===== src/rtl/mb32_booth_enc_load.sv =====
// rtl/mb32_booth_enc_load.sv - radix-8 Booth recoder and operand loader, two registered stages.
// Define MBENC_UNSIGNED_EN to treat x and y as unsigned (zero-extended) instead of two's complement.
module mb32_booth_enc_load #(
    parameter int WIDTH     = 32,
    parameter int GROUP_CNT = (WIDTH >> 2) + 3
) (
    input  logic                 CLK,
    input  logic                 RST,
    input  logic [WIDTH-1:0]     x,
    input  logic [WIDTH-1:0]     y,
    input  logic                 in_valid,
    output logic                 in_ready,
    output logic [GROUP_CNT-1:0] s,
    output logic [GROUP_CNT-1:0] d,
    output logic [GROUP_CNT-1:0] t,
    output logic [GROUP_CNT-1:0] q,
    output logic [GROUP_CNT-1:0] n,
    output logic [WIDTH-1:0]     my,
    output logic [WIDTH+1:0]     tmy,
    output logic                 out_valid,
    input  logic                 out_ready
);

    localparam int XW = 3 * GROUP_CNT + 1;

    logic               a_valid;
    logic [WIDTH-1:0]   a_x;
    logic [WIDTH-1:0]   a_y;
    logic [WIDTH+1:0]   a_tmy;

    logic               b_load;
    logic               a_load;
    logic               x_ext;
    logic               y_ext;
    logic [WIDTH+1:0]   y_wide;
    logic [WIDTH+1:0]   tmy_next;
    logic [2*WIDTH:0]   x_wide;
    logic [XW-1:0]      xe;
    logic [3:0]         grp;
    logic [GROUP_CNT-1:0] rec_s, rec_d, rec_t, rec_q, rec_n;

    assign b_load   = !out_valid || out_ready;
    assign a_load   = !a_valid || b_load;
    assign in_ready = a_load;

`ifdef MBENC_UNSIGNED_EN
    assign y_ext = 1'b0;
    assign x_ext = 1'b0;
`else
    assign y_ext = y[WIDTH-1];
    assign x_ext = a_x[WIDTH-1];
`endif

    assign y_wide   = {{2{y_ext}}, y};
    assign tmy_next = y_wide + {y_wide[WIDTH:0], 1'b0};

    // x[-1] = 0 sits at bit 0, so group i is the 4-bit window xe[3i+3:3i].
    assign x_wide = {{WIDTH{x_ext}}, a_x, 1'b0};
    assign xe     = x_wide[XW-1:0];

    always_comb begin
        rec_s = '0;
        rec_d = '0;
        rec_t = '0;
        rec_q = '0;
        rec_n = '0;
        grp   = '0;
        for (int i = 0; i < GROUP_CNT; i++) begin
            grp = xe[3*i +: 4];
            case (grp)
                4'b0001, 4'b0010: rec_s[i] = 1'b1;
                4'b0011, 4'b0100: rec_d[i] = 1'b1;
                4'b0101, 4'b0110: rec_t[i] = 1'b1;
                4'b0111:          rec_q[i] = 1'b1;
                4'b1000: begin rec_q[i] = 1'b1; rec_n[i] = 1'b1; end
                4'b1001, 4'b1010: begin rec_t[i] = 1'b1; rec_n[i] = 1'b1; end
                4'b1011, 4'b1100: begin rec_d[i] = 1'b1; rec_n[i] = 1'b1; end
                4'b1101, 4'b1110: begin rec_s[i] = 1'b1; rec_n[i] = 1'b1; end
                default: ;
            endcase
        end
    end

    always_ff @(posedge CLK or negedge RST) begin
        if (!RST) begin
            a_valid <= 1'b0;
            a_x     <= '0;
            a_y     <= '0;
            a_tmy   <= '0;
        end else if (a_load) begin
            a_valid <= in_valid;
            if (in_valid) begin
                a_x   <= x;
                a_y   <= y;
                a_tmy <= tmy_next;
            end
        end
    end

    always_ff @(posedge CLK or negedge RST) begin
        if (!RST) begin
            out_valid <= 1'b0;
            s         <= '0;
            d         <= '0;
            t         <= '0;
            q         <= '0;
            n         <= '0;
            my        <= '0;
            tmy       <= '0;
        end else if (b_load) begin
            out_valid <= a_valid;
            if (a_valid) begin
                s   <= rec_s;
                d   <= rec_d;
                t   <= rec_t;
                q   <= rec_q;
                n   <= rec_n;
                my  <= a_y;
                tmy <= a_tmy;
            end
        end
    end

endmodule


===== config.mk =====
export PLATFORM = asap7
export DESIGN_NAME = mb32_booth_enc_load
export DESIGN_NICKNAME = d
export VERILOG_FILES = /design/src/rtl/mb32_booth_enc_load.sv
export SDC_FILE = /design/constraint.sdc
export NUM_CORES = 1
export LEC_CHECK = 0
export BUFFER_PORTS_ARGS = -buffer_cell BUFx2_ASAP7_75t_R
export CAP_MARGIN = 20
export CELL_PAD_IN_SITES_DETAIL_PLACEMENT = 0
export CELL_PAD_IN_SITES_GLOBAL_PLACEMENT = 1
export CORE_UTILIZATION = 48
export CORNER = TC
export CTS_BUF_LIST = BUFx4_ASAP7_75t_R BUFx8_ASAP7_75t_R
export DETAILED_ROUTE_END_ITERATION = 10
export GPL_TIMING_DRIVEN = 0
export PLACE_DENSITY = 0.94
export SLEW_MARGIN = 20
export SYNTH_ARGS = -nofsm -noshare
export SYNTH_HDL_FRONTEND = slang
export SYNTH_SLANG_ARGS = --single-unit

===== constraint.sdc =====
# times in ps, capacitances in fF
create_clock -name CLK -period 340 [get_ports CLK]
set_input_delay 34 -clock CLK [delete_from_list [all_inputs] [get_ports CLK]]
set_output_delay 34 -clock CLK [all_outputs]
set_load 10 [all_outputs]

==> metrics, run 1 <==
total number of vias=13900; largest net degree at the start of global routing=86; final hold violation count=0; Yosys Warn Count=1; M2 wire length=1530 um; ranking of synthesized cells by instance count=215 x DFFASRHQNx1, 166 x INVx1, 148 x AO21x1, 120 x OA21x2, 114 x NAND2x1; CTS Sinks=215; depth of the CTS H-tree=1; Post-synth ARST share=1.00; Peak Freq=3030 MHz; Buffers on Ports=184; Max clock buf depth=3; setup repair after global routing missed its margin=false; setup TNS after final layout=0 ps; beginning of the worst hold path=x[15]; number of cells after detailed placement=1820; CTS clock-pin slew for the worst setup and hold paths=16 ps; maximum single-stage delay on the critical path=64 ps; fraction of synthesized cell area taken by the top area cell type=0.455; PD cells=12100 nW/um2; Top Ports=191; final estimated routing congestion in global placement=0.596; Critical Path AT=409 ps; global-route wire length before repair=6610 um; DRT antenna net count=0; routed wire length on M4=425 um; TritonCTS clock tree=done; DR DRC count=0; cell types occupying the most area after synthesis=DFFASRHQNx1 45%, AO21x1 7.2%, OA21x2 6.8%, NAND2x1 5.6%, XNOR2x2 4.7%; DP HPWL=3170 um; n_diodes=0; MaxCap Viol Count=0; total global routing track utilization=0.112; drt initial violations=302; vias in the first global route=12700; total iterations of the first detailed-routing run=4; most instantiated library cell after synthesis=DFFASRHQNx1; result of the run=finished, final reports clean; kind of start point of the critical path=register; layout-stage area growth over the synthesis result=26.2%; Worst Clk Skew=9.75 ps; setup slack of the most critical reg-to-reg path=10 ps; critical path start-end classification=reg2reg; most area-hungry cell type in the Yosys netlist=DFFASRHQNx1; share of layout cells above drive strength 1=0.400; most frequently used flop master after synthesis=DFFASRHQNx1; Peak supply drop=3.81 mV; Skew-Pair Late Insertion Delay=103 ps; cell count of the worst hold path=5; floorplan die width=21.3 um; Starting Density=0.485; detail-routed net length per standard cell=2.09 um; aggregate routed wire length=4270 um; Max Transition Viols Final=0; startpoint of the most critical register-to-register path=out_valid$_DFFE_PN0P_; Core Footprint=370 um2; cell type of the slowest stage on the worst timing path=DFFASRHQNx1; worst path bufs/invs=3; Die Height=21.3 um; DR vias/cell=6.81; Tot Pwr=2.74 mW; Worst Max-Slew Pin Slew=172 ps; fin nets=1942; relative slew slack=0.463; ratio of final minimum period to clock period=0.970; number of cells in the finished layout apart from fillers=2037; clock buffer count from CTS=27; hold path endpoint=a_x[15]$_DFFE_PN0P_; static power due to leakage=151 nW; number of placement rows=71; sum of overflow across all layers after global routing=0; number of failing setup endpoints in the final timing report=0; M3 Wirelength=2170 um; Seq cells post-synth=215; post-synthesis average cell area=0.140 um2; final critical path time including I/O delays and setup=330 ps; gate count after technology mapping=1277; peak fanout along the critical path=10; critical path's top delay family=buffers and inverters; clock root cell=BUFx4; register area share after synthesis=0.455; required time of the critical path=419 ps; cell count of the worst reg-to-reg path=7; Worst Hold Class=in2reg; CP Capture Type=register; cells along the critical path=BUFx3 -> NOR2x1 -> NOR2x1 -> BUFx2 -> BUFx2 -> NAND2x1 -> OA21x2; number of unique standard cell types used by synthesis=40; summed instance area of the synthesized netlist=179 um2; die outline area=455 um2; Reg-to-Reg End=my[22]$_DFFE_PN0P_
==> flip-flops by register name (all words and copies together) (netlist names) <==
signal     flops
a_tmy         32
a_x           32
a_y           32
my            32
tmy           32
d             11
n             11
s             11
q             10
t             10
a_valid        1
out_valid      1
==> timing repair <==
action                                  4_1_cts  5_1_grt
endpoints found under the setup margin        1        1
endpoints found under the hold margin       180        6
setup buffers                                 2        0
cloned                                        0        0
pin swaps                                     0        0
hold buffers                                160        6
==> how the worst max path moves through the flow <==
| stage | slack, ps | end | depth (start not counted) | from |
|---|---|---|---|---|
| global placement | -85 | a_y[21]$_DFFE_PN0P_ | 1 | RST |
| detailed placement | 19 | a_tmy[23]$_DFFE_PN0P_ | 5 | a_valid$_DFFE_PN0P_ |
| CTS | 3 | in_ready | 3 | a_valid$_DFFE_PN0P_ |
| finish | 10 | my[22]$_DFFE_PN0P_ | 7 | out_valid$_DFFE_PN0P_ |
| global route | 0.1 | my[23]$_DFFE_PN0P_ | 7 | out_valid$_DFFE_PN0P_ |
| floorplan | 64 | a_tmy[28]$_DFFE_PN0P_ | 9 | y[5] |
==> placed cells by master, fill, tap and decap left out, types with 3 or more instances in the layout <==
master         n
OA211x2        4
AND3x1        36
OAI22x1        8
XNOR2x2       53
AO31x2         3
AND2x2        34
AO221x1        8
NOR3x1         9
XOR2x2        15
AO22x1        13
XNOR2x1        6
NAND2x1      114
AOI21x1        8
AND5x1        15
INVx1        166
OR3x1         39
OA21x2       120
OR5x1         11
BUFx2        445
AO21x1       148
AND4x1        21
BUFx3          8
NOR2x1        56
OR2x2         12
AO32x1         4
BUFx4         18
DFFASRHQNx1  215
OAI21x1       29
INVx2          4
BUFx8         27
OR4x1          6
AOI22x1        5
TIEHIx1      215
==> cells by family after synthesis <==
| logic type | after synthesis | synth area share |
|---|---|---|
| other | 2 | 0.000488 |
| and+or+nand+nor | 355 | 0.184 |
| DFF | 215 | 0.455 |
| xor gates and xnor gates | 74 | 0.0667 |
| buffers and inverters | 272 | 0.0847 |
| AOI/OAI and AO/OA | 359 | 0.209 |
==> report_power, final <==
part / internal (mW) / leakage [nW] / switching [mW]
logic: 0.426 / 104 / 0.762
registers: 0.851 / 38.3 / 0.0862
clock network: 0.346 / 8.58 / 0.271
total: 1.62 / 151 / 1.12
==> cell type report <==
| class | instances | area, um2 |
|---|---|---|
| buffer | 105 | 7.87 |
| clock buffer | 43 | 6.21 |
| clock inverter | 7 | 0.467 |
| fill | 1947 | 143 |
| inverter | 166 | 7.26 |
| multi-input combinational | 788 | 82.5 |
| sequential | 215 | 81.5 |
| tap | 142 | 4.14 |
| tie | 217 | 9.49 |
| timing repair buffer | 354 | 26.8 |
==> through the flow <==
step / hold WS (ps) / setup slack [ps] / cell area (um2) / util
2_1_floorplan: 12.8 / 63.9 / 189 / -
3_3_place_gp: 50.8 / -85.5 / 206 / 0.558
3_5_place_dp: 43.1 / 18.9 / 207 / 0.561
4_1_cts: 0.880 / 2.71 / 226 / 0.611
5_1_grt: 0.0547 / 0.137 / 226 / 0.612
6_report: 6.87 / 10.2 / 226 / 0.612
==> layer usage <==
layer  share of wire  vias to the layer above  GRT usage
M4              0.10                      143     0.0249
M3              0.51                      933      0.239
M5             0.035                        2     0.0240
M6                 0                        0          0
M2              0.36                     7602      0.257
M1                 -                     5194          -
M7                 0                        -          0
==> worst register-to-register path: cells and delay by family, from the launching register on <==
family / cells / stage delay [ps]
simple gates: 3 / 83
compound gates: 1 / 24
buf+inv: 3 / 135
flops: 1 / 64
No activity file was read; power rests on OpenSTA's default activity.
==> run 2, diff against run 1 <==
--- a/config.mk
+++ b/config.mk
@@ -9,12 +9,13 @@
 export CAP_MARGIN = 20
 export CELL_PAD_IN_SITES_DETAIL_PLACEMENT = 0
 export CELL_PAD_IN_SITES_GLOBAL_PLACEMENT = 1
-export CORE_UTILIZATION = 48
+export CORE_MARGIN = 1
+export CORE_UTILIZATION = 52
 export CORNER = TC
 export CTS_BUF_LIST = BUFx4_ASAP7_75t_R BUFx8_ASAP7_75t_R
 export DETAILED_ROUTE_END_ITERATION = 10
 export GPL_TIMING_DRIVEN = 0
-export PLACE_DENSITY = 0.94
+export PLACE_DENSITY = 0.95
 export SLEW_MARGIN = 20
 export SYNTH_ARGS = -nofsm -noshare
 export SYNTH_HDL_FRONTEND = slang
==> constraint.sdc (replaced) <==
# times in ps, capacitances in fF
create_clock -name CLK -period 426 [get_ports CLK]
set_input_delay 42.6 -clock CLK [delete_from_list [all_inputs] [get_ports CLK]]
set_output_delay 42.6 -clock CLK [all_outputs]
set_load 10 [all_outputs]
==> run 2 against run 1 <==
Via count is 1.4% lower; combinational power is 22% lower; worst hold slack worse by 1.6 ps; first-iteration DRC count up 0.66%; clock power fell by 24%; largest power group unchanged.
==> metrics, run 2 (synthesis gave the netlist of run 1 again) <==
result of the run=finished, final reports clean; DR vias/cell=6.95 (+2.1%); Critical Path AT=345 ps (-64 ps); maximum single-stage delay on the critical path=76 ps (+12 ps); commonest non-fill, non-tap cell in the layout=BUFx2; MaxCap Viol Count=0 (unchanged); PD cells=9710 nW/um2 (-20%); static power due to leakage=146 nW (-3.3%); M2 wire length=1440 um (-6.0%); most common cell type on the critical path=BUFx2; clock root cell=BUFx4; total global routing track utilization=0.115 (+0.00347); M3 Wirelength=2060 um (-4.9%); cells along the critical path=OR3x1 -> BUFx2 -> BUFx2 -> BUFx2; Peak supply drop=2.67 mV (-30%); Starting Density=0.527 (+0.0421); final hold violation count=0 (unchanged); CP Capture Type=output port; setup slack of the most critical reg-to-reg path=101 ps (+90 ps); total number of vias=13700 (-1.4%); Min Hold Slack=5.26 ps (-1.61 ps); critical path start-end classification=reg2out; Worst Clk Skew=6.82 ps (-2.93 ps); DR DRC count=0 (unchanged); pre-CTS setup slack=104 ps (+84.8 ps); number of failing setup endpoints in the final timing report=0 (unchanged); Max Transition Viols Final=0 (unchanged); share of layout cells above drive strength 1=0.379 (-0.0210); aggregate routed wire length=4110 um (-3.7%); hold path endpoint=a_y[19]$_DFFE_PN0P_; peak fanout along the critical path=10 (unchanged); relative slew slack=0.408 (-0.0548); Skew-Pair Late Insertion Delay=99 ps (-4 ps); cell count of the worst hold path=3 (-2); Buffers on Ports=184 (unchanged); Top Ports=191 (unchanged); TritonCTS clock tree=done; Die Height=20.6 um (-3.6%); n_diodes=0 (unchanged); commonest cells after routing, fill and taps aside=393 x BUFx2, 215 x DFFASRHQNx1, 215 x TIEHIx1; die outline area=423 um2 (-7.0%); depth of the CTS H-tree=1 (unchanged); Peak Freq=2580 MHz; final critical path time including I/O delays and setup=388 ps; cell type of the slowest stage on the worst timing path=DFFASRHQNx1; global-route wire length before repair=6450 um (-2.5%); DP HPWL=3060 um (-3.7%); Max clock buf depth=3 (unchanged); ratio of final minimum period to clock period=0.910; drt initial violations=304 (+0.66%); cell count of the worst reg-to-reg path=5 (-2); required time of the critical path=383 ps (-36 ps); routed wire length on M4=487 um (+15%); largest net degree at the start of global routing=81 (-5.8%); startpoint of the most critical register-to-register path=out_valid$_DFFE_PN0P_; layout-stage area growth over the synthesis result=23.4%; final estimated routing congestion in global placement=0.594 (-0.40%); CTS Sinks=215 (unchanged); beginning of the worst hold path=y[19]; fill count=1815 (-6.8%); fin nets=1886 (-2.9%); Worst Hold Class=in2reg; Reg-to-Reg End=a_tmy[19]$_DFFE_PN0P_; DRT antenna net count=0 (unchanged); setup TNS after final layout=0 ps (unchanged); final setup slack of the worst path=38.2 ps (+28.1 ps); kind of start point of the critical path=register; post-route core utilization=0.651 (+0.0386); floorplan die width=20.6 um (-3.6%); detail-routed net length per standard cell=2.09 um (-0.28%); total iterations of the first detailed-routing run=4 (unchanged); Core Footprint=340 um2 (-8.0%); sum of overflow across all layers after global routing=0 (unchanged); vias in the first global route=12400 (-2.7%); Worst Max-Slew Pin Slew=189 ps (+17.5 ps); number of placement rows=68 (-4.2%); CTS clock-pin slew for the worst setup and hold paths=16 ps (about the same); setup repair after global routing missed its margin=false; clock buffer count from CTS=27 (unchanged)
-- run 2: per-layer routing --
layer,vias up,part of all wire,global-route usage
M1,5077,-,-
M2,7479,0.35,0.269
M3,985,0.50,0.241
M4,134,0.12,0.0284
M5,0,0.031,0.0238
M6,0,0,0
M7,-,0,0
-- run 2: critical path: cells and delay by family (launching register included) --
| family | cells | cell delay (ps) |
|---|---|---|
| buffers and inverters | 3 | 122 |
| DFF | 1 | 76 |
| and+or+nand+nor | 1 | 44 |
-- run 2: area by class of cell --
| type | count | area [um2] | area share |
|---|---|---|---|
| plain buffers | 106 | 7.93 | 0.0358 |
| clock buffers | 38 | 5.77 | 0.0261 |
| clock inverters | 4 | 0.292 | 0.00132 |
| inverters | 166 | 7.26 | 0.0328 |
| multi-input cells | 788 | 82.5 | 0.373 |
| flip-flops and latches | 215 | 81.5 | 0.368 |
| well taps | 136 | 3.97 | 0.0179 |
| tie cells | 217 | 9.49 | 0.0429 |
| repair buffers | 297 | 22.6 | 0.102 |
-- run 2: worst max-delay path by stage --
stage / from / endpoint / slack, ps / cells after the start
finish: out_valid$_DFFE_PN0P_ / in_ready / 38 / 4
global route: a_valid$_DFFE_PN0P_ / in_ready / 22 / 4
CTS: a_valid$_DFFE_PN0P_ / in_ready / 38 / 4
detailed placement: y[6] / a_tmy[17]$_DFFE_PN0P_ / 104 / 8
global placement: RST / my[21]$_DFFE_PN0P_ / -6 / 1
floorplan: y[5] / a_tmy[28]$_DFFE_PN0P_ / 141 / 9
-- run 2: power breakdown --
part | switching, mW | total, mW | internal (mW) | leakage (nW)
Clock | 0.208 | 0.466 | 0.258 | 7.95
Sequential | 0.0699 | 0.750 | 0.680 | 38.3
Combinational | 0.602 | 0.934 | 0.332 | 100
-- run 2: timing repair --
| action | in CTS | in global routing |
|---|---|---|
| setup buffers | 0 | 0 |
| endpoints found under the hold margin | 109 | 7 |
| hold buffers | 104 | 7 |
-- run 2: through the flow --
step / std cells / area [um2] / total power, mW
after global routing: 1967 / 221 / 2.21
after CTS: 1960 / 221 / 2.15
final: 1967 / 221 / 2.15
after floorplan: 1492 / 189 / 1.49
after detailed placement: 1814 / 207 / 1.67
after global placement: 1812 / 206 / 1.67
